This design was run with modified .lib files in place of the original ASAP7 PDK's. Gate delays, capacitances and power were changed (see the excerpt below), so these are not the results of the original ASAP7. The PDK's .lef, .gds and wire RC files are unchanged.

**src/rtl/cache_tag_ctrl.sv**
```systemverilog
// N-way set-associative tag store for the LC-3b cache: hit detection, tree-PLRU
// victim selection, fill writes and a one-set-per-cycle flush engine.
module cache_tag_ctrl #(
    parameter int WAYS  = 4,
    parameter int SETS  = 8,
    parameter int TAG_W = 9,
    parameter int IDX_W = $clog2(SETS),
    parameter int WAY_W = $clog2(WAYS)
) (
    input  logic             clk,
    input  logic             reset_n,
    input  logic             lkp_valid,
    output logic             lkp_ready,
    input  logic [IDX_W-1:0] lkp_index,
    input  logic [TAG_W-1:0] lkp_tag,
    output logic             rsp_valid,
    output logic             rsp_hit,
    output logic [WAYS-1:0]  rsp_hit_vec,
    output logic [WAY_W-1:0] rsp_hit_way,
    output logic [WAY_W-1:0] rsp_victim,
    output logic             rsp_multihit,
    input  logic             fill_valid,
    input  logic [IDX_W-1:0] fill_index,
    input  logic [WAY_W-1:0] fill_way,
    input  logic [TAG_W-1:0] fill_tag,
    input  logic             flush_req,
    output logic             flush_busy
);

    typedef enum logic {
        ST_IDLE,
        ST_CLEAR
    } flush_state_t;

    flush_state_t state, state_next;
    logic [IDX_W-1:0] flush_cnt, flush_cnt_next;

    logic [TAG_W-1:0]            tags [SETS][WAYS];
    logic [SETS-1:0][WAYS-1:0]   valid_q;
    logic [SETS-1:0][WAYS-2:0]   plru_q;

    logic [WAYS-1:0]  set_valid;
    logic [WAYS-2:0]  set_plru;
    logic [WAYS-1:0]  hit_vec;
    logic             hit_any;
    logic             multihit;
    logic [WAY_W-1:0] hit_way;
    logic [WAY_W-1:0] victim_way;
    logic             lkp_accept;
    logic             fill_en;
    logic             same_set;
    logic [WAYS-2:0]  hit_plru;
    logic [WAYS-2:0]  fill_plru;

    // Walk root to leaf along the way's bits, pointing each node at the other half.
    function automatic logic [WAYS-2:0] plru_touch(input logic [WAYS-2:0] bits,
                                                   input logic [WAY_W-1:0] way);
        logic [WAYS-2:0] r;
        int node;
        r    = bits;
        node = 0;
        for (int l = 0; l < WAY_W; l++) begin
            r[node] = ~way[WAY_W-1-l];
            node    = 2 * node + 1 + int'(way[WAY_W-1-l]);
        end
        return r;
    endfunction

    function automatic logic [WAY_W-1:0] plru_victim(input logic [WAYS-2:0] bits);
        logic [WAY_W-1:0] v;
        int node;
        v    = '0;
        node = 0;
        for (int l = 0; l < WAY_W; l++) begin
            v[WAY_W-1-l] = bits[node];
            node         = 2 * node + 1 + int'(bits[node]);
        end
        return v;
    endfunction

    assign flush_busy = (state == ST_CLEAR);
    assign lkp_ready  = !flush_busy;
    assign lkp_accept = lkp_valid && lkp_ready;
    assign fill_en    = fill_valid && !flush_busy;
    assign same_set   = fill_en && (fill_index == lkp_index);

    always_comb begin
        set_valid  = valid_q[lkp_index];
        set_plru   = plru_q[lkp_index];
        hit_vec    = '0;
        hit_way    = '0;
        victim_way = plru_victim(set_plru);
        for (int w = 0; w < WAYS; w++) begin
            hit_vec[w] = set_valid[w] && (tags[lkp_index][w] == lkp_tag);
        end
        // Descending scans so the lowest-numbered match / invalid way wins.
        for (int w = WAYS - 1; w >= 0; w--) begin
            if (hit_vec[w]) begin
                hit_way = WAY_W'(w);
            end
            if (!set_valid[w]) begin
                victim_way = WAY_W'(w);
            end
        end
        hit_any  = |hit_vec;
        multihit = (hit_vec & (hit_vec - WAYS'(1))) != '0;
    end

    assign hit_plru  = plru_touch(set_plru, hit_way);
    assign fill_plru = plru_touch(plru_q[fill_index], fill_way);

    always_ff @(posedge clk or negedge reset_n) begin
        if (!reset_n) begin
            state     <= ST_IDLE;
            flush_cnt <= '0;
        end else begin
            state     <= state_next;
            flush_cnt <= flush_cnt_next;
        end
    end

    always_comb begin
        state_next     = state;
        flush_cnt_next = flush_cnt;
        case (state)
            ST_IDLE: begin
                if (flush_req) begin
                    state_next     = ST_CLEAR;
                    flush_cnt_next = '0;
                end
            end
            ST_CLEAR: begin
                flush_cnt_next = flush_cnt + IDX_W'(1);
                if (flush_cnt == IDX_W'(SETS - 1)) begin
                    state_next = ST_IDLE;
                end
            end
            default: state_next = ST_IDLE;
        endcase
    end

    // A same-set fill owns the PLRU write; the concurrent hit update is dropped.
    always_ff @(posedge clk or negedge reset_n) begin
        if (!reset_n) begin
            valid_q <= '0;
            plru_q  <= '0;
        end else if (flush_busy) begin
            valid_q[flush_cnt] <= '0;
            plru_q[flush_cnt]  <= '0;
        end else begin
            if (lkp_accept && hit_any && !same_set) begin
                plru_q[lkp_index] <= hit_plru;
            end
            if (fill_en) begin
                valid_q[fill_index][fill_way] <= 1'b1;
                plru_q[fill_index]            <= fill_plru;
            end
        end
    end

    always_ff @(posedge clk) begin
        if (fill_en) begin
            tags[fill_index][fill_way] <= fill_tag;
        end
    end

    always_ff @(posedge clk or negedge reset_n) begin
        if (!reset_n) begin
            rsp_valid    <= 1'b0;
            rsp_hit      <= 1'b0;
            rsp_hit_vec  <= '0;
            rsp_hit_way  <= '0;
            rsp_victim   <= '0;
            rsp_multihit <= 1'b0;
        end else if (lkp_accept) begin
            rsp_valid    <= 1'b1;
            rsp_hit      <= hit_any;
            rsp_hit_vec  <= hit_vec;
            rsp_hit_way  <= hit_way;
            rsp_victim   <= victim_way;
            rsp_multihit <= multihit;
        end else begin
            rsp_valid <= 1'b0;
        end
    end

endmodule

```
**config.mk**
```make
export PLATFORM = asap7
export DESIGN_NAME = cache_tag_ctrl
export DESIGN_NICKNAME = d
export VERILOG_FILES = /design/src/rtl/cache_tag_ctrl.sv
export SDC_FILE = /design/constraint.sdc
export NUM_CORES = 1
export LEC_CHECK = 0
export BUFFER_PORTS_ARGS = -buffer_cell BUFx2_ASAP7_75t_R
export CORE_MARGIN = 1
export CORE_UTILIZATION = 35
export CORNER = WC
export DETAILED_ROUTE_END_ITERATION = 8
export GPL_TIMING_DRIVEN = 0
export PLACE_DENSITY = 0.66
export SKIP_LAST_GASP = 1
export SLEW_MARGIN = 10
export SYNTH_ARGS = -nofsm -noshare
export SYNTH_HDL_FRONTEND = slang
export SYNTH_SLANG_ARGS = --single-unit
export TNS_END_PERCENT = 10
export WC_NLDM_LIB_FILES = /design/modified/asap7sc7p5t_AO_RVT_SS_nldm_211120.lib /design/modified/asap7sc7p5t_INVBUF_RVT_SS_nldm_220122.lib /design/modified/asap7sc7p5t_OA_RVT_SS_nldm_211120.lib /design/modified/asap7sc7p5t_SIMPLE_RVT_SS_nldm_211120.lib /design/modified/asap7sc7p5t_SEQ_RVT_SS_nldm_220123.lib
```
**constraint.sdc**
```tcl
# times in ps, capacitances in fF
create_clock -name clk -period 611 [get_ports clk]
set_clock_uncertainty 10 [all_clocks]
set_input_delay 30.55 -clock clk [delete_from_list [all_inputs] [get_ports clk]]
set_output_delay 30.55 -clock clk [all_outputs]
set_load 2 [all_outputs]
```
**asap7_excerpts/config.mk**
```make
# From asap7/config.mk (excerpt)
# The design's config.mk overrides what is set with ?=.
export DONT_USE_CELLS          = *x1p*_ASAP7* *xp*_ASAP7*
export DONT_USE_CELLS          += SDF* ICG*
export MIN_ROUTING_LAYER       ?= M2
export MIN_CLK_ROUTING_LAYER   ?= M4
export MAX_ROUTING_LAYER       ?= M7
```
**asap7_excerpts/tech.lef**
```lef
# From asap7/lef/asap7_tech_1x_201209.lef (excerpt)
LAYER M2
  TYPE ROUTING ;
  DIRECTION HORIZONTAL ;
  WIDTH 0.018 ;
  PITCH 0.045 0.036 ;
END M2
LAYER M3
  TYPE ROUTING ;
  DIRECTION VERTICAL ;
  PITCH 0.036 ;
  WIDTH 0.018 ;
END M3
LAYER M4
  TYPE ROUTING ;
  DIRECTION HORIZONTAL ;
  PITCH 0.048 ;
  WIDTH 0.024 ;
END M4
LAYER M5
  TYPE ROUTING ;
  DIRECTION VERTICAL ;
  PITCH 0.048 ;
  WIDTH 0.024 ;
END M5
LAYER M6
  TYPE ROUTING ;
  DIRECTION HORIZONTAL ;
  PITCH 0.064 ;
  WIDTH 0.032 ;
END M6
LAYER M7
  TYPE ROUTING ;
  DIRECTION VERTICAL ;
  PITCH 0.064 ;
  WIDTH 0.032 ;
  TYPE ROUTING ;
  DIRECTION VERTICAL ;
END M7
# From asap7/lef/asap7sc7p5t_28_R_1x_220121a.lef (excerpt)
SITE asap7sc7p5t
  CLASS CORE ;
  SIZE 0.054 BY 0.270 ;
END asap7sc7p5t
```
**asap7_excerpts/setRC.tcl**
```tcl
# From asap7/setRC.tcl (excerpt)
# Resistance in kohm and capacitance in fF, per um of wire. Final timing uses extracted values instead.
set_layer_rc -layer M2 -resistance 4.62311E-02 -capacitance 1.84542E-01
set_layer_rc -layer M3 -resistance 3.63251E-02 -capacitance 1.53955E-01
set_layer_rc -layer M4 -resistance 2.03083E-02 -capacitance 1.89434E-01
set_layer_rc -layer M5 -resistance 1.93005E-02 -capacitance 1.71593E-01
set_layer_rc -layer M6 -resistance 1.18619E-02 -capacitance 1.76146E-01
set_layer_rc -layer M7 -resistance 1.25311E-02 -capacitance 1.47030E-01
set_wire_rc -signal -resistance 3.23151E-02 -capacitance 1.73323E-01
set_wire_rc -clock -resistance 5.13971E-02 -capacitance 1.44549E-01
```
**asap7_excerpts/modified/cells.lib**
```liberty
/* Modified .lib (not the original ASAP7 values) */
/* Excerpt of the modified library that the flow read. It holds, for a selection of cell families,
   the type with the most instances after synthesis of run 1. It also covers part of the worst setup
   path after layout of run 1. Some of that path's arcs have their delay table, with only the index
   points near the path's slews and loads. Where several tables fit an arc's edges, the slowest sets
   its delay; tables that set no delay on this path are left out. Further tables are examples, with
   their first few index points only. Units and nominal conditions, the same in each file, are given
   once. Other cells, attributes and tables are omitted. */
/* /design/modified/asap7sc7p5t_AO_RVT_SS_nldm_211120.lib (modified) */
library (asap7sc7p5t_AO_RVT_SS_nldm_211120) {
  delay_model : table_lookup;
  capacitive_load_unit (1,ff);
  leakage_power_unit : "1pW";
  time_unit : "1ps";
  voltage_unit : "1V";
  nom_voltage : 0.63;
  lu_table_template (delay_template_7x7_x1) {
    variable_1 : input_net_transition;
    variable_2 : total_output_net_capacitance;
  }
  cell (AO21x1_ASAP7_75t_R) {
    area : 0.08748;
    leakage_power () {
      value : 1723.22;
    }
    pin (Y) {
      direction : output;
      function : "(A1 * A2) + (B)";
      timing () {
        related_pin : "B";
        timing_sense : positive_unate;
        timing_type : combinational;
        when : "(!A1 * A2)";
        cell_fall (delay_template_7x7_x1) {
          index_1 ("5, 10, 20");
          index_2 ("1.44, 2.88");
          values ( \
            "37.3655, 45.6168", \
            "38.6652, 46.9163", \
            "41.1152, 49.3663" \
          );
        }
      }
    }
    pin (A1) {
      direction : input;
      capacitance : 0.653423;
    }
    pin (A2) {
      direction : input;
      capacitance : 0.67088;
    }
    pin (B) {
      direction : input;
      capacitance : 0.672009;
    }
  }
}
/* /design/modified/asap7sc7p5t_INVBUF_RVT_SS_nldm_220122.lib (modified) */
library (asap7sc7p5t_INVBUF_RVT_SS_nldm_211120) {
  lu_table_template (delay_template_7x7_x1) {
    variable_1 : input_net_transition;
    variable_2 : total_output_net_capacitance;
  }
  cell (BUFx2_ASAP7_75t_R) {
    area : 0.0729;
    leakage_power () {
      value : 2715.7;
    }
    pin (Y) {
      direction : output;
      function : "A";
      timing () {
        related_pin : "A";
        timing_sense : positive_unate;
        timing_type : combinational;
        cell_rise (delay_template_7x7_x1) {
          index_1 ("5, 10, 20");
          index_2 ("1.44, 2.88, 5.76");
          values ( \
            "18.3053, 22.2786, 29.5241", \
            "19.7281, 23.7192, 30.8901", \
            "22.4228, 26.3778, 33.6299" \
          );
        }
      }
    }
    pin (A) {
      direction : input;
      capacitance : 0.68884;
    }
  }
  cell (INVx1_ASAP7_75t_R) {
    area : 0.04374;
    leakage_power () {
      value : 671.8;
    }
    pin (Y) {
      direction : output;
      function : "!A";
      timing () {
        related_pin : "A";
        timing_sense : negative_unate;
        timing_type : combinational;
        cell_rise (delay_template_7x7_x1) {
          index_1 ("5, 10");
          index_2 ("0.72, 1.44");
          values ( \
            "7.15394, 10.5288", \
            "8.42796, 11.8261" \
          );
        }
      }
    }
    pin (A) {
      direction : input;
      capacitance : 0.64243;
    }
  }
}
/* /design/modified/asap7sc7p5t_OA_RVT_SS_nldm_211120.lib (modified) */
library (asap7sc7p5t_OA_RVT_SS_nldm_211120) {
  lu_table_template (delay_template_7x7_x1) {
    variable_1 : input_net_transition;
    variable_2 : total_output_net_capacitance;
  }
  power_lut_template (power_template_7x7_x1) {
    variable_1 : input_transition_time;
    variable_2 : total_output_net_capacitance;
  }
  cell (OA211x2_ASAP7_75t_R) {
    area : 0.11664;
    pin (Y) {
      direction : output;
      function : "(A1 * B * C) + (A2 * B * C)";
      timing () {
        related_pin : "B";
        timing_sense : positive_unate;
        timing_type : combinational;
        when : "(A1 * !A2 * C)";
        cell_rise (delay_template_7x7_x1) {
          index_1 ("20, 40");
          index_2 ("1.44, 2.88, 5.76");
          values ( \
            "34.7502, 40.028, 48.8808", \
            "38.9488, 44.2103, 53.0553" \
          );
        }
      }
    }
    pin (A1) {
      direction : input;
      capacitance : 0.429892;
    }
    pin (A2) {
      direction : input;
      capacitance : 0.457333;
    }
    pin (B) {
      direction : input;
      capacitance : 0.346695;
    }
    pin (C) {
      direction : input;
      capacitance : 0.356398;
    }
  }
  cell (OA21x2_ASAP7_75t_R) {
    area : 0.10206;
    leakage_power () {
      value : 3593.78;
    }
    pin (Y) {
      direction : output;
      function : "(A1 * B) + (A2 * B)";
      internal_power () {
        related_pin : "B";
        when : "(!A1 * A2)";
        rise_power (power_template_7x7_x1) {
          index_1 ("5, 10");
          index_2 ("1.44, 2.88, 5.76");
          values ( \
            "0.086722, 0.0905316, 0.094081", \
            "0.0855086, 0.0891841, 0.0927946" \
          );
        }
      }
    }
    pin (A1) {
      direction : input;
      capacitance : 0.487355;
    }
    pin (A2) {
      direction : input;
      capacitance : 0.515778;
    }
    pin (B) {
      direction : input;
      capacitance : 0.505028;
    }
  }
}
/* /design/modified/asap7sc7p5t_SIMPLE_RVT_SS_nldm_211120.lib (modified) */
library (asap7sc7p5t_SIMPLE_RVT_SS_nldm_211120) {
  lu_table_template (delay_template_7x7_x1) {
    variable_1 : input_net_transition;
    variable_2 : total_output_net_capacitance;
  }
  power_lut_template (power_template_7x7_x1) {
    variable_1 : input_transition_time;
    variable_2 : total_output_net_capacitance;
  }
  cell (AND2x2_ASAP7_75t_R) {
    area : 0.08748;
    leakage_power () {
      value : 2732.74;
    }
    pin (Y) {
      direction : output;
      function : "(A * B)";
      timing () {
        related_pin : "A";
        timing_sense : positive_unate;
        timing_type : combinational;
        cell_fall (delay_template_7x7_x1) {
          index_1 ("40, 80, 160");
          index_2 ("1.44, 2.88, 5.76");
          values ( \
            "39.3496, 43.752, 51.239", \
            "50.6294, 55.2502, 62.895", \
            "65.7982, 70.8705, 78.9328" \
          );
        }
      }
    }
    pin (A) {
      direction : input;
      capacitance : 0.456446;
    }
    pin (B) {
      direction : input;
      capacitance : 0.500196;
    }
  }
  cell (MAJx2_ASAP7_75t_R) {
    area : 0.13122;
    leakage_power () {
      value : 2556.12;
    }
    pin (Y) {
      direction : output;
      function : "(A * B) + (A * C) + (B * C)";
      timing () {
        related_pin : "A";
        timing_sense : positive_unate;
        timing_type : combinational;
        cell_rise (delay_template_7x7_x1) {
          index_1 ("5, 10, 20");
          index_2 ("1.44, 2.88");
          values ( \
            "36.1494, 42.8634", \
            "37.8884, 44.5837", \
            "41.533, 48.2137" \
          );
        }
      }
    }
    pin (A) {
      direction : input;
      capacitance : 0.678174;
    }
    pin (B) {
      direction : input;
      capacitance : 1.2764;
    }
    pin (C) {
      direction : input;
      capacitance : 1.0768;
    }
  }
  cell (NAND2x1_ASAP7_75t_R) {
    area : 0.08748;
    leakage_power () {
      value : 938.308;
    }
    pin (Y) {
      direction : output;
      function : "(!A) + (!B)";
      internal_power () {
        related_pin : "B";
        rise_power (power_template_7x7_x1) {
          index_1 ("5, 10, 20");
          index_2 ("0.72, 1.44");
          values ( \
            "0.103739, 0.106984", \
            "0.0994783, 0.103541", \
            "0.0961698, 0.0983614" \
          );
        }
      }
    }
    pin (A) {
      direction : input;
      capacitance : 1.13763;
    }
    pin (B) {
      direction : input;
      capacitance : 1.13707;
    }
  }
  cell (NAND3x1_ASAP7_75t_R) {
    area : 0.16038;
    pin (Y) {
      direction : output;
      function : "(!A) + (!B) + (!C)";
      timing () {
        related_pin : "B";
        timing_sense : negative_unate;
        timing_type : combinational;
        cell_rise (delay_template_7x7_x1) {
          index_1 ("20, 40, 80");
          index_2 ("0.72, 1.44");
          values ( \
            "16.6509, 20.211", \
            "21.8193, 25.5783", \
            "29.5093, 34.5213" \
          );
        }
      }
    }
    pin (A) {
      direction : input;
      capacitance : 1.48252;
    }
    pin (B) {
      direction : input;
      capacitance : 1.44047;
    }
    pin (C) {
      direction : input;
      capacitance : 1.37671;
    }
  }
  cell (NOR2x1_ASAP7_75t_R) {
    area : 0.08748;
    leakage_power () {
      value : 1474.26;
    }
    pin (Y) {
      direction : output;
      function : "(!A * !B)";
    }
    pin (A) {
      direction : input;
      capacitance : 0.959009;
    }
    pin (B) {
      direction : input;
      capacitance : 0.974767;
    }
  }
  cell (NOR2x2_ASAP7_75t_R) {
    area : 0.1458;
    pin (Y) {
      direction : output;
      function : "(!A * !B)";
      timing () {
        related_pin : "B";
        timing_sense : negative_unate;
        timing_type : combinational;
        cell_fall (delay_template_7x7_x1) {
          index_1 ("40, 80");
          index_2 ("2.88, 5.76");
          values ( \
            "19.4929, 25.5744", \
            "26.5221, 34.9223" \
          );
        }
      }
    }
    pin (A) {
      direction : input;
      capacitance : 1.84633;
    }
    pin (B) {
      direction : input;
      capacitance : 1.96576;
    }
  }
  cell (OR3x1_ASAP7_75t_R) {
    area : 0.08748;
    leakage_power () {
      value : 1478.14;
    }
    pin (Y) {
      direction : output;
      function : "(A) + (B) + (C)";
    }
    pin (A) {
      direction : input;
      capacitance : 0.527212;
    }
    pin (B) {
      direction : input;
      capacitance : 0.490467;
    }
    pin (C) {
      direction : input;
      capacitance : 0.490967;
    }
  }
  cell (OR5x1_ASAP7_75t_R) {
    area : 0.11664;
    pin (Y) {
      direction : output;
      function : "(A) + (B) + (C) + (D) + (E)";
      timing () {
        related_pin : "E";
        timing_sense : positive_unate;
        timing_type : combinational;
        cell_fall (delay_template_7x7_x1) {
          index_1 ("5, 10, 20, 40");
          index_2 ("1.44, 2.88");
          values ( \
            "59.8522, 68.4718", \
            "60.7498, 69.3731", \
            "62.2119, 70.8176", \
            "64.5832, 73.2117" \
          );
        }
      }
    }
    pin (A) {
      direction : input;
      capacitance : 0.463736;
    }
    pin (B) {
      direction : input;
      capacitance : 0.417349;
    }
    pin (C) {
      direction : input;
      capacitance : 0.415866;
    }
    pin (D) {
      direction : input;
      capacitance : 0.417095;
    }
    pin (E) {
      direction : input;
      capacitance : 0.452803;
    }
  }
  cell (TIEHIx1_ASAP7_75t_R) {
    area : 0.04374;
    leakage_power () {
      value : 1.19623;
    }
    pin (H) {
      direction : output;
      function : "1";
    }
  }
  cell (XNOR2x2_ASAP7_75t_R) {
    area : 0.16038;
    leakage_power () {
      value : 3115.96;
    }
    pin (Y) {
      direction : output;
      function : "(A * B) + (!A * !B)";
      timing () {
        related_pin : "A";
        timing_sense : positive_unate;
        timing_type : combinational;
        when : "B";
        cell_rise (delay_template_7x7_x1) {
          index_1 ("5, 10, 20");
          index_2 ("1.44, 2.88, 5.76");
          values ( \
            "38.3488, 45.4261, 57.6544", \
            "39.9403, 47.0201, 59.2496", \
            "43.077, 50.1439, 62.3772" \
          );
        }
      }
    }
    pin (A) {
      direction : input;
      capacitance : 1.11872;
    }
    pin (B) {
      direction : input;
      capacitance : 1.0649;
    }
  }
}
/* /design/modified/asap7sc7p5t_SEQ_RVT_SS_nldm_220123.lib (modified) */
library (asap7sc7p5t_SEQ_RVT_SS_nldm_220123) {
  lu_table_template (delay_template_7x7) {
    variable_1 : input_net_transition;
    variable_2 : total_output_net_capacitance;
  }
  power_lut_template (passive_power_template_7x1) {
    variable_1 : input_transition_time;
  }
  cell (DFFHQNx1_ASAP7_75t_R) {
    area : 0.2916;
    leakage_power () {
      value : 4092.71;
    }
    pin (QN) {
      direction : output;
      function : "IQN";
      timing () {
        related_pin : "CLK";
        timing_sense : non_unate;
        timing_type : rising_edge;
        cell_fall (delay_template_7x7) {
          index_1 ("20, 40");
          index_2 ("0.72, 1.44, 2.88");
          values ( \
            "84.7875, 94.2539, 109.167", \
            "92.5755, 102.037, 116.954" \
          );
        }
      }
    }
    pin (CLK) {
      direction : input;
      capacitance : 0.531499;
      internal_power () {
        when : "(!D * !QN)";
        fall_power (passive_power_template_7x1) {
          index_1 ("5, 10");
          values ( \
            "0.34299, 0.341391" \
          );
        }
      }
    }
    pin (D) {
      direction : input;
      capacitance : 0.624424;
    }
    ff (IQN,IQNN) {
      clocked_on : "CLK";
      next_state : "!D";
    }
  }
}
```
(results with the modified .lib)
; ---- The excerpt's cells in the synthesized netlist of run 1
[synth_cell_usage]
columns = lib_cell, n, total_area_um2
row1 = DFFHQNx1, 288, 83.981
row2 = NAND2x1, 274, 23.970
row3 = AO21x1, 187, 16.359
row4 = OA21x2, 171, 17.452
row5 = NOR2x1, 145, 12.685
row6 = BUFx2, 135, 9.842
row7 = INVx1, 124, 5.424
row8 = OR3x1, 79, 6.911
row9 = AND2x2, 76, 6.648
row10 = OA211x2, 49, 5.715
row11 = NAND3x1, 10, 1.604
row12 = XNOR2x2, 10, 1.604
row13 = OR5x1, 2, 0.233
row14 = MAJx2, 1, 0.131
row15 = TIEHIx1, 1, 0.044
row16 = types not in the excerpt (31), 478, 76.793
row17 = total, 2030, 269.395

; ---- Cell delays on the worst setup path of the routed design of run 1
; Loads are pin plus wire capacitance. Wire resistance can move a delay away from a plain table lookup.
[layout_launch]
path_kind = register -> register
launch_clock_arrival_ps = 104.5
[layout_path_arcs]
columns = lib_cell, pins, edge_in_out, wire_delay_in_ps, input_transition_ps, output_load_fF, arc_delay_ps
row1 = DFFHQNx1, CLK to QN, rise to fall, 0.0, 23.0, 1.70, 98.0
row2 = AND2x2, A to Y, fall to fall, 0.2, 49.1, 0.71, 39.7
row3 = AO21x1, B to Y, fall to fall, 0.0, 11.8, 2.34, 44.1
row4 = AND2x2, B to Y, fall to fall, 0.2, 33.5, 0.53, 33.1
row5 = OR5x1, E to Y, fall to fall, 0.0, 10.7, 1.51, 61.2
row6 = AOI22x1, B2 to Y, fall to rise, 0.1, 26.9, 2.40, 35.4
row7 = AND5x2, A to Y, rise to rise, 0.5, 52.5, 5.38, 65.9
row8 = NOR2x2, B to Y, rise to fall, 2.3, 51.4, 3.74, 23.4
row9 = BUFx6f, A to Y, fall to fall, 0.2, 24.2, 9.38, 27.3
row10 = AO21x2, A2 to Y, fall to fall, 1.6, 19.2, 6.69, 57.6
row11 = NAND3x1, B to Y, fall to rise, 1.0, 47.9, 0.54, 22.3
row12 = OA211x2, B to Y, rise to rise, 0.1, 27.4, 1.01, 34.7
row13 = BUFx2, A to Y, rise to rise, 0.1, 16.0, 0.75, 19.4
[layout_capture]
arrival_ps = 673.1
required_time_ps = 664.4
slack_ps = -8.7

(results with the modified .lib)
==> metrics.txt, run 1 <==
outcome=finished with violations; violated checks=negative setup slack; hold path start=fill_tag[0]; Worst Path Arrival=673 ps; PortBufs=34; sw frac=39.5%; initial core utilization=35.3%; CTS buffer count=19; area delta synth->final=10.1%; fillcell total=3543; Register Area=111 um^2; via count=21800; Final nets=2257; Post-synth top cells=288 x DFFHQNx1, 274 x NAND2x1, 187 x AO21x1; Critical Path, Cell by Cell=AND2x2, AO21x1, AND2x2, OR5x1, AOI22x1, AND5x2, NOR2x2, BUFx6f, AO21x2, NAND3x1, OA211x2, BUFx2; Hold Crit Class=input pin to flip-flop; Site Rows=102; share of layout cells above drive strength 1=32.3%; fin. max-slew vios=0; endpoint class of the critical path=flip-flop; Max VDD drop=2.43 mV; clock-pin slew on the worst setup and hold paths=23 ps; crit-path max cell delay=98 ps; Slew HR=49.1%; post-synthesis sequential area ratio=41.2%; syn avg cell area=0.133 um^2; Final ANT Viol Nets=0; max-cap violation count=0; RSZ-0062 raised after global routing=yes; Worst path depth=12; Total Routing Usage GR=11.7%; Routed WL=8970 um; total grt overflow=0; # setup viols final=3; Buf+Inv Stages, Crit Path=2; wire length of the first global-routing pass=12300 um; 1st-iter DRT viols=576; Pleak=4560 nW; Synth area leaders=DFFHQNx1 31%, DFFASRHQNx1 10%, NAND2x1 8.9%, OA21x2 6.5%, AO21x1 6.1%; fin crit period=620 ps; logic gate share of total power=32.1%; I/O pin count=44; DRT Pass-1 Iters=4; multi-input logic area=140 um^2; worst slack, placed=-119 ps; drt drc=0; CP Launch Type=flip-flop; final hold violation count=0; Int Power=0.000947 W; final period utilization=101%; clock network fraction of design power=23.9%; FF-to-FF path depth=12; GPL Wtd Cong=0.656; largest net degree at the start of global routing=29; die height=29.7 um; CP delay by family, top=simple AND/OR/NAND/NOR gates; dominant cell type by area after synthesis=DFFHQNx1; register bit count reported by yosys=359; most frequent cell after synthesis=DFFHQNx1; fin area=296 um^2; ys async rst share=19.8%; clock sink count=359; CTS tree=built; Post-Syn Instances=2030; Syn. warnings=1; synth unique cells=46; worst hold endpoint=tags[2][27]$_DFFE_PP_; Clock Root Buffer=BUFx8; chip width=29.7 um; CP Data Required Time=664 ps; CP Class=flip-flop to flip-flop; Via density=8.72; synthesized area=269 um^2; routed length per instance=3.60 um; reg2reg start=tags[1][21]$_DFFE_PP_; R2R Path End=plru_q[19]$_DFF_PN0_; CP max-delay cell=DFFHQNx1; Crit path top cell by count=AND2x2; ant diodes=0; sequential power share=43.9%; Worst Setup Slack, final=-8.72 ps; DP Area=283 um^2; CTS H-Tree Depth=1; CP max FO=10; worst-case clock buffer depth=3; maximum clock rate=1610 MHz; vias in the first global route=18000; detailed placement HPWL=6210 um; Hold Path Stages=4; Yosys top cell area share=31.2%; setup slack, reg-to-reg=-9 ps; worst-skew pair later-pin latency=108 ps; Core Box Area=763 um^2; NetSw=0.000621 W; Top FF cell, synth=DFFHQNx1; Die ar.=885 um^2; Least-Margin Pin Slew=163 ps; Power per Cell Area=5300 nW/um^2
## power by group through the flow
stage	clock network, W	logic (W)	registers (W)
final	0.000376	0.000505	0.000691
after global placement	0	0.000477	0.000701
after global routing	0.000388	0.000525	0.000698
after CTS	0.000373	0.000496	0.000690
after detailed placement	0	0.000482	0.000702
after floorplan	0	0.000403	0.000688
## worst min-delay path: stages
cell	delay, ps
BUFx2	18
BUFx2	29
AND4x1	32
AO21x1	31
## per-stage QoR
stage | std cells | hold WS (ps) | utilization, % | setup TNS (ps) | total power (W)
after floorplan | 2100 | -11.7 | - | 0 | 0.00109
after global placement | 2390 | 53.2 | 37.0 | -2435 | 0.00118
after detailed placement | 2392 | 29.3 | 37.1 | -2559 | 0.00118
after CTS | 2484 | 0.216 | 38.7 | -4.25 | 0.00156
after global routing | 2495 | 1.03 | 38.9 | -114 | 0.00161
final | 2495 | 3.55 | 38.9 | -12.4 | 0.00157
## worst max-delay path by stage
stage	end	start	slack [ps]
6_report	plru_q[19]$_DFF_PN0_	tags[1][21]$_DFFE_PP_	-9
5_1_grt	plru_q[19]$_DFF_PN0_	tags[1][21]$_DFFE_PP_	-10
4_1_cts	plru_q[22]$_DFF_PN0_	tags[7][4]$_DFFE_PP_	-2
3_5_place_dp	plru_q[7]$_DFF_PN0_	lkp_index[2]	-119
3_3_place_gp	plru_q[7]$_DFF_PN0_	lkp_index[2]	-116
2_1_floorplan	plru_q[1]$_DFF_PN0_	valid_q[11]$_DFFE_PN0P_	19
## cell families (layout without fill, tap and decap cells)
kind of cell | count (synthesis) | after routing | share of synthesized area, %
xor gates and xnor gates | 11 | 11 | 0.660
DFF | 359 | 359 | 41.2
AOI/OAI and AO/OA | 625 | 625 | 26.2
buffers and inverters | 296 | 435 | 7.05
and+or+nand+nor | 737 | 737 | 24.9
adders and majority gates | 1 | 1 | 0.0487
other | 1 | 71 | 0.0162
## cell type report
type	count	area share, %
buffer	170	4.56
clock buffer	24	2.26
clock inverter	10	0.393
inverter	126	1.87
multi-input combinational	1374	47.2
sequential	359	37.4
tap	256	2.52
tie	71	1.05
timing repair buffer	105	2.77
## per-layer routing
metal | track usage (%) | share of wire (%) | wire, um
M7 | 0 | 0 | 0
M6 | 0.257 | 0.38 | 34
M5 | 2.45 | 3.4 | 302
M4 | 4.84 | 17 | 1500
M3 | 23.0 | 46 | 4110
M2 | 27.1 | 34 | 3030
## layout by cell type, fill, tap and decap left out, types with 10 or more instances in the layout
cell,Yosys,layout
DFFHQNx1,288,288
NAND2x1,274,273
BUFx2,135,232
AO21x1,187,182
OA21x2,171,171
NOR2x1,145,144
INVx1,124,130
OR3x1,79,79
AND2x2,76,76
DFFASRHQNx1,71,71
TIEHIx1,1,71
AND3x1,59,59
AOI21x1,52,52
OA211x2,49,49
OA22x2,35,35
OR4x1,31,31
BUFx3,24,28
AND4x1,28,26
OAI21x1,25,25
OAI22x1,24,24
OR2x2,23,23
BUFx16f,0,17
AO32x1,15,15
AO31x2,12,12
BUFx6f,8,10
XNOR2x2,10,10
NAND3x1,10,10
AO22x1,10,10
## sequential cells by signal, indices dropped and copies added (netlist names), 2 cells and up
name	flops
tags	288
valid_q	32
plru_q	24
rsp_hit_vec	4
flush_cnt	3
rsp_hit_way	2
rsp_victim	2
## repair_timing
| action | CTS | global route |
|---|---|---|
| cloned | 0 | 0 |
| gates resized for setup | 10 | 2 |
| hold buffers | 37 | 1 |
| setup buffers | 21 | 10 |
| hold endpoints to repair | 198 | 1 |
| pin swaps | 7 | 17 |
| setup endpoints to repair | 26 | 20 |
Note: power is estimated with default switching activity, not from simulation.
==> inputs of run 2 (changes only) <==
--- a/config.mk
+++ b/config.mk
@@ -5,6 +5,7 @@
 export SDC_FILE = /design/constraint.sdc
 export NUM_CORES = 1
 export LEC_CHECK = 0
+export ABC_AREA = 1
 export BUFFER_PORTS_ARGS = -buffer_cell BUFx2_ASAP7_75t_R
 export CORE_MARGIN = 1
 export CORE_UTILIZATION = 35
(results with the modified .lib)
==> run 2 against run 1 <==
Against the previous run: the flow now finishes without violations; clock power fell by 1%; hold slack improved by 1.5 ps; critical path depth fell by 2; final area rose by 11%; critical endpoint is now tags[4][21]$_DFFE_PP_.
==> metrics.txt, run 2 <==
outcome=completed (was finished with violations); Site Rows=108 (was 102); routed length per instance=2.95 um (was 3.60 um); reg2reg start=flush_busy$_DFF_PN0_ (was tags[1][21]$_DFFE_PP_); synthesized area=302 um^2 (was 269 um^2); clock-pin slew on the worst setup and hold paths=21 ps (was 23 ps); logic gate share of total power=36.8% (was 32.1%); Int Power=0.00104 W (was 0.000947 W); worst-skew pair later-pin latency=107 ps (was 108 ps); most frequent cells in the layout=555 x NOR2x1, 359 x NAND2x1, 292 x INVx1 (was 288 x DFFHQNx1, 273 x NAND2x1, 232 x BUFx2); fin. max-slew vios=0 (unchanged); Final ANT Viol Nets=0 (unchanged); register bit count reported by yosys=359 (unchanged); Yosys top cell area share=27.8% (was 31.2%); most frequent cell after synthesis=NOR2x1 (was DFFHQNx1); max reg flops=288 (unchanged); Power per Cell Area=5490 nW/um^2 (was 5300 nW/um^2); max-cap violation count=0 (unchanged); largest registers=tags: 288 flops, valid_q: 32 flops, plru_q: 24 flops (unchanged); Die ar.=984 um^2 (was 885 um^2); GPL Wtd Cong=0.607 (was 0.656); vias in the first global route=18500 (was 18000); Final nets=2701 (was 2257); Max Used Layer=M7 (was M6); Hold Crit Class=input pin to flip-flop (unchanged); PortBufs=38 (was 34); detailed placement HPWL=6240 um (was 6210 um); Core Box Area=855 um^2 (was 763 um^2); CP Class=flip-flop to flip-flop (unchanged); via count=22300 (was 21800); dominant cell type by area after synthesis=DFFHQNx1 (unchanged); Post-Layout Cell Count=2953 (was 2495); fin crit period=605 ps (was 620 ps); RSZ-0062 raised after global routing=yes (unchanged); largest reg by FF count=tags (unchanged); wire length on M4=906 um (was 1500 um); initial core utilization=35.3% (about the same); CP max FO=10 (unchanged); post-synthesis sequential area ratio=36.7% (was 41.2%); R2R Path End=tags[4][21]$_DFFE_PP_ (was plru_q[19]$_DFF_PN0_); area delta synth->final=8.70% (was 10.1%); clock network fraction of design power=20.6% (was 23.9%); Via density=7.55 (was 8.72); Post-synth top cells=556 x NOR2x1, 359 x NAND2x1, 289 x INVx1 (was 288 x DFFHQNx1, 274 x NAND2x1, 187 x AO21x1); dpl cells=2871 (was 2392); fillcell total=4317 (was 3543); hold path start=flush_req (was fill_tag[0]); CTS buffer count=19 (unchanged); sequential power share=42.6% (was 43.9%); # setup viols final=0 (was 3); Pleak=4350 nW (was 4560 nW); Total Routing Usage GR=10.4% (was 11.7%); Slew HR=38.1% (was 49.1%); CTS tree=built (unchanged); total grt overflow=0 (unchanged); drt drc=0 (unchanged); Power Total=0.00180 W (was 0.00157 W); # Post-CTS Setup Buffers=0 (was 21); CP Data Required Time=679 ps (was 664 ps); ant diodes=0 (unchanged); NetSw=0.000758 W (was 0.000621 W); endpoint class of the critical path=flip-flop (unchanged); I/O pin count=44 (unchanged); chip width=31.4 um (was 29.7 um); Syn. warnings=1 (unchanged); final hold violation count=0 (unchanged); final period utilization=99.0% (was 101%); 1st-iter DRT viols=468 (was 576); setup slack, reg-to-reg=6 ps (was -9 ps); Routed WL=8710 um (was 8970 um); Setup crit start=flush_busy$_DFF_PN0_ (was tags[1][21]$_DFFE_PP_); largest net degree at the start of global routing=28 (was 29); Least-Margin Pin Slew=198 ps (was 163 ps); syn avg cell area=0.121 um^2 (was 0.133 um^2); Top FF cell, synth=DFFHQNx1 (unchanged); ys async rst share=19.8% (unchanged); Clock Root Buffer=BUFx8 (unchanged); clock sink count=359 (unchanged); Worst Path Arrival=673 ps (about the same); Post-Syn Instances=2490 (was 2030); FF-to-FF path depth=10 (was 12); Max VDD drop=2.13 mV (was 2.43 mV); critical path endpoint=tags[4][21]$_DFFE_PP_ (was plru_q[19]$_DFF_PN0_); maximum clock rate=1650 MHz (was 1610 MHz); Hold Slack=5.02 ps (was 3.55 ps); Synth area leaders=DFFHQNx1 28%, NOR2x1 16%, NAND2x1 10%, DFFASRHQNx1 8.9%, OAI21x1 8.0% (was DFFHQNx1 31%, DFFASRHQNx1 10%, NAND2x1 8.9%, OA21x2 6.5%, AO21x1 6.1%); synth unique cells=38 (was 46); DRT Pass-1 Iters=4 (unchanged); share of layout cells above drive strength 1=16.0% (was 32.3%); M3 WL post-DR=4140 um (was 4110 um); die height=31.4 um (was 29.7 um); worst-case clock buffer depth=3 (unchanged); commonest non-fill, non-tap cell in the layout=NOR2x1 (was DFFHQNx1); CTS H-Tree Depth=1 (unchanged); CP Launch Type=flip-flop (unchanged); DRT M2 WL=3430 um (was 3030 um); wire length of the first global-routing pass=12200 um (was 12300 um); sw frac=42.1% (was 39.5%)
## run 2: cell types whose count changed after synthesis, sizes merged, moves of 34 or more
cell / change
NAND3: +37
OA211: -44
BUF: -34
OAI21: +181
AND2: -58
NOR2: +421
NOR3: +36
NAND2: +89
INV: +176
OR3: -64
AOI21: -52
AO21: +67
OA21: -60
## run 2: worst min-delay path by stage
stage                                 endpoint  cells after the start
floorplan                 flush_busy$_DFF_PN0_                      0
global placement          flush_busy$_DFF_PN0_                      2
detailed placement  rsp_hit_vec[0]$_DFFE_PN0P_                      1
CTS                   flush_cnt[2]$_DFFE_PN0P_                      6
global route          flush_cnt[2]$_DFFE_PN0P_                      6
finish                flush_cnt[2]$_DFFE_PN0P_                      6
## run 2: what timing repair did
item,CTS,global route
endpoints found under the hold margin,215,0
hold buffers,49,0
endpoints found under the setup margin,0,16
resized for setup,0,1
## run 2: cell type report
class,instances,area [um^2],share of cell area [%]
tie,71,3.11,0.946
timing repair buffer,89,6.94,2.11
clock buffer,23,6.36,1.94
clock inverter,10,1.97,0.600
multi-input combinational,1692,165,50.2
inverter,302,13.5,4.13
tap,271,7.90,2.41
buffer,136,12.9,3.92
sequential,359,111,33.8
## run 2: critical path, cell delays in order, from the launching register on
cell,delay (ps)
DFFASRHQNx1,113
BUFx2,48
INVx2,38
NOR2x1,35
BUFx2,40
AND2x2,45
INVx1,43
NOR2x1,22
INVx1,74
BUFx2,63
OA21x2,33
## run 2: cell families (layout without fill, tap and decap cells)
group	after synthesis	count (layout)	share of synthesized area, %
XOR/XNOR	2	2	0.106
AO/OA/AOI/OAI	606	606	20.6
AND/OR/NAND/NOR	1084	1084	33.8
other	1	71	0.0145
buffers and inverters	438	560	8.74
flip-flops	359	359	36.7
## run 2: power groups by stage
| stage | sequential (W) | clock [W] | combinational (W) |
|---|---|---|---|
| 6_report | 0.000767 | 0.000371 | 0.000662 |
| 4_1_cts | 0.000767 | 0.000372 | 0.000657 |
| 3_3_place_gp | 0.000778 | 0 | 0.000642 |
| 5_1_grt | 0.000777 | 0.000388 | 0.000695 |
| 3_5_place_dp | 0.000777 | 0 | 0.000648 |
| 2_1_floorplan | 0.000763 | 0 | 0.000559 |
## run 2: stage by stage
stage                     setup TNS, ps  instance area, um^2  utilization (%)  setup WS (ps)
after floorplan                       0                  305                -           93.4
after global placement                0                  316             36.9           16.8
after detailed placement              0                  316             37.0           19.7
after CTS                             0                  328             38.4           17.6
after global routing              -8.22                  328             38.4          -1.34
final                                 0                  328             38.4           6.26
## run 2: metal layers
layer / vias up / GRT usage [%]
M7: - / 0.112
M6: 2 / 0
M5: 4 / 1.66
M4: 136 / 1.33
M3: 1490 / 20.9
M2: 12600 / 26.2
M1: 8106 / -
==> inputs of run 3 (changes only) <==
--- a/config.mk
+++ b/config.mk
@@ -8,11 +8,11 @@
 export ABC_AREA = 1
 export BUFFER_PORTS_ARGS = -buffer_cell BUFx2_ASAP7_75t_R
 export CORE_MARGIN = 1
-export CORE_UTILIZATION = 35
+export CORE_UTILIZATION = 57
 export CORNER = WC
 export DETAILED_ROUTE_END_ITERATION = 8
 export GPL_TIMING_DRIVEN = 0
-export PLACE_DENSITY = 0.66
+export PLACE_DENSITY = 0.91
 export SKIP_LAST_GASP = 1
 export SLEW_MARGIN = 10
 export SYNTH_ARGS = -nofsm -noshare
(results with the modified .lib)
==> run 3 against run 2 <==
Against the previous run: wire length shrank 6.1%; sequential share of layout area grew 0.37 points; total power is essentially flat; clock-buffer cell count shrank 1; hold slack gained 2.4 ps; global-route usage grew 5.2 points; die area shrank 36%; cell count shrank 3.7%; via count grew 2.0%; critical path type unchanged.
==> metrics.txt, run 3 (synthesis gave the netlist of run 2 again) <==
outcome=completed (unchanged); CTS buffer count=18 (was 19); detailed placement HPWL=5940 um (was 6240 um); reg2reg start=flush_busy$_DFF_PN0_ (unchanged); CP Class=flip-flop to flip-flop (unchanged); Hold Crit Class=input pin to flip-flop (unchanged); logic gate share of total power=37.0% (was 36.8%); worst-case clock buffer depth=3 (unchanged); CP Data Required Time=677 ps (was 679 ps); Routed WL=8180 um (was 8710 um); CTS tree=built (unchanged); Pleak=4330 nW (was 4350 nW); final period utilization=97.7% (was 99.0%); Worst Path Arrival=663 ps (was 673 ps); clock-pin slew on the worst setup and hold paths=21 ps (about the same); Final nets=2696 (was 2701); routed length per instance=2.87 um (was 2.95 um); multi-input logic area=165 um^2 (unchanged); Max VDD drop=2.80 mV (was 2.13 mV); critical path endpoint=tags[4][18]$_DFFE_PP_ (was tags[4][21]$_DFFE_PP_); GRT busiest layer=M2 (unchanged); Power per Cell Area=5540 nW/um^2 (was 5490 nW/um^2); Int Power=0.00103 W (was 0.00104 W); ant diodes=0 (unchanged); Post-Layout Cell Count=2845 (was 2953); DRT Pass-1 Iters=6 (was 4); die height=25.0 um (was 31.4 um); Total Routing Usage GR=15.6% (was 10.4%); chip width=25.0 um (was 31.4 um); maximum clock rate=1680 MHz (was 1650 MHz); commonest non-fill, non-tap cell in the layout=NOR2x1 (unchanged); # Post-CTS Setup Buffers=0 (unchanged); total negative slack=0 ps (unchanged); I/O pin count=44 (unchanged); initial core utilization=58.0% (was 35.3%); CP Launch Type=flip-flop (unchanged); Layout Utilization=62.4% (was 38.4%); Setup crit start=flush_busy$_DFF_PN0_ (unchanged); Slew HR=43.8% (was 38.1%); via count=22800 (was 22300); drt drc=0 (unchanged); Via density=8.00 (was 7.55); clock sink count=359 (unchanged); CTS H-Tree Depth=1 (unchanged); vias in the first global route=20300 (was 18500); Hold Slack=7.44 ps (was 5.02 ps); Core Box Area=521 um^2 (was 855 um^2); NetSw=0.000765 W (was 0.000758 W); Register Area=111 um^2 (unchanged); FF-to-FF path depth=10 (unchanged); clock network fraction of design power=20.3% (was 20.6%); wire length of the first global-routing pass=11800 um (was 12200 um); largest registers=tags: 288 flops, valid_q: 32 flops, plru_q: 24 flops (unchanged); fillcell total=2377 (was 4317); max reg flops=288 (unchanged); M4 global-route usage=5.72% (was 1.33%); final hold violation count=0 (unchanged); Final ANT Viol Nets=0 (unchanged); most frequent cells in the layout=555 x NOR2x1, 359 x NAND2x1, 291 x INVx1 (was 555 x NOR2x1, 359 x NAND2x1, 292 x INVx1); 1st-iter DRT viols=521 (was 468); CP max FO=10 (unchanged); Site Rows=84 (was 108); RSZ-0062 raised after global routing=no (was yes); M3 Use GR=32.6% (was 20.9%); sw frac=42.5% (was 42.1%); setup slack, reg-to-reg=14 ps (was 6 ps); share of layout cells above drive strength 1=15.9% (was 16.0%); GPL Wtd Cong=0.681 (was 0.607); M2 Track Usage GR=34.1% (was 26.2%); largest reg by FF count=tags (unchanged); area delta synth->final=7.51% (was 8.70%); # setup viols final=0 (unchanged); Least-Margin Pin Slew=180 ps (was 198 ps); fin crit period=597 ps (was 605 ps); sequential power share=42.7% (was 42.6%); max-cap violation count=0 (unchanged); endpoint class of the critical path=flip-flop (unchanged); total grt overflow=0 (unchanged); worst-skew pair later-pin latency=105 ps (was 107 ps); fin. max-slew vios=0 (unchanged); R2R Path End=tags[4][18]$_DFFE_PP_ (was tags[4][21]$_DFFE_PP_); Die ar.=626 um^2 (was 984 um^2); Clock Root Buffer=BUFx8 (unchanged); PortBufs=38 (unchanged); dpl cells=2768 (was 2871); largest net degree at the start of global routing=31 (was 28)
==> run 3: changes by cell type in the layout (fill, tap and decap cells not counted), sizes merged <==
cell	previous run	this run
BUF	248	243
==> run 3: stage by stage <==
stage	power (W)	setup slack (ps)	cell area, um^2
6_report	0.00180	14.2	325
5_1_grt	0.00184	2.17	325
4_1_cts	0.00178	30.5	325
3_5_place_dp	0.00142	34.7	313
3_3_place_gp	0.00141	38.5	313
2_1_floorplan	0.00132	93.4	305
==> run 3: cell type report <==
cell class,count,share of cell area (%)
clock inverter,10,0.633
inverter,302,4.17
tap,168,1.51
timing repair buffer,85,2.03
buffer,136,3.96
clock buffer,22,1.85
multi-input combinational,1692,50.7
sequential,359,34.2
tie,71,0.956
==> run 3: power by group through the flow <==
stage	sequential, W	clock (W)	combinational [W]
after CTS	0.000768	0.000359	0.000657
after global routing	0.000778	0.000372	0.000693
after floorplan	0.000763	0	0.000559
after detailed placement	0.000778	0	0.000646
after global placement	0.000775	0	0.000631
final	0.000769	0.000365	0.000667
==> run 3: worst min path at each step <==
stage	startpoint	end	slack, ps	depth (start not counted)
2_1_floorplan	reset_n	flush_busy$_DFF_PN0_	-12	0
3_3_place_gp	flush_req	flush_busy$_DFF_PN0_	53	2
3_5_place_dp	reset_n	rsp_hit_vec[3]$_DFFE_PN0P_	27	1
4_1_cts	flush_req	flush_cnt[2]$_DFFE_PN0P_	5	6
5_1_grt	flush_req	flush_cnt[2]$_DFFE_PN0P_	5	6
6_report	lkp_valid	rsp_valid$_DFF_PN0_	7	6
==> run 3: per-layer routing <==
layer	routed length (um)	share of wire, %
M4	1610	20
M3	3980	49
M2	2300	28
M7	0	0
M5	269	3.3
M6	9	0.11
==> run 3: repair_timing <==
| item | in CTS | in global routing |
|---|---|---|
| hold endpoints to repair | 216 | 0 |
| hold buffers | 45 | 0 |
| gates resized for setup | 0 | 1 |
| setup endpoints to repair | 0 | 1 |
==> run 3: worst max-delay path, cell delays in order (launching register included) <==
cell	delay, ps
DFFASRHQNx1	110
BUFx2	45
INVx2	36
NOR2x1	34
BUFx2	39
AND2x2	45
INVx1	46
NOR2x1	22
INVx1	73
BUFx2	61
OA21x2	32
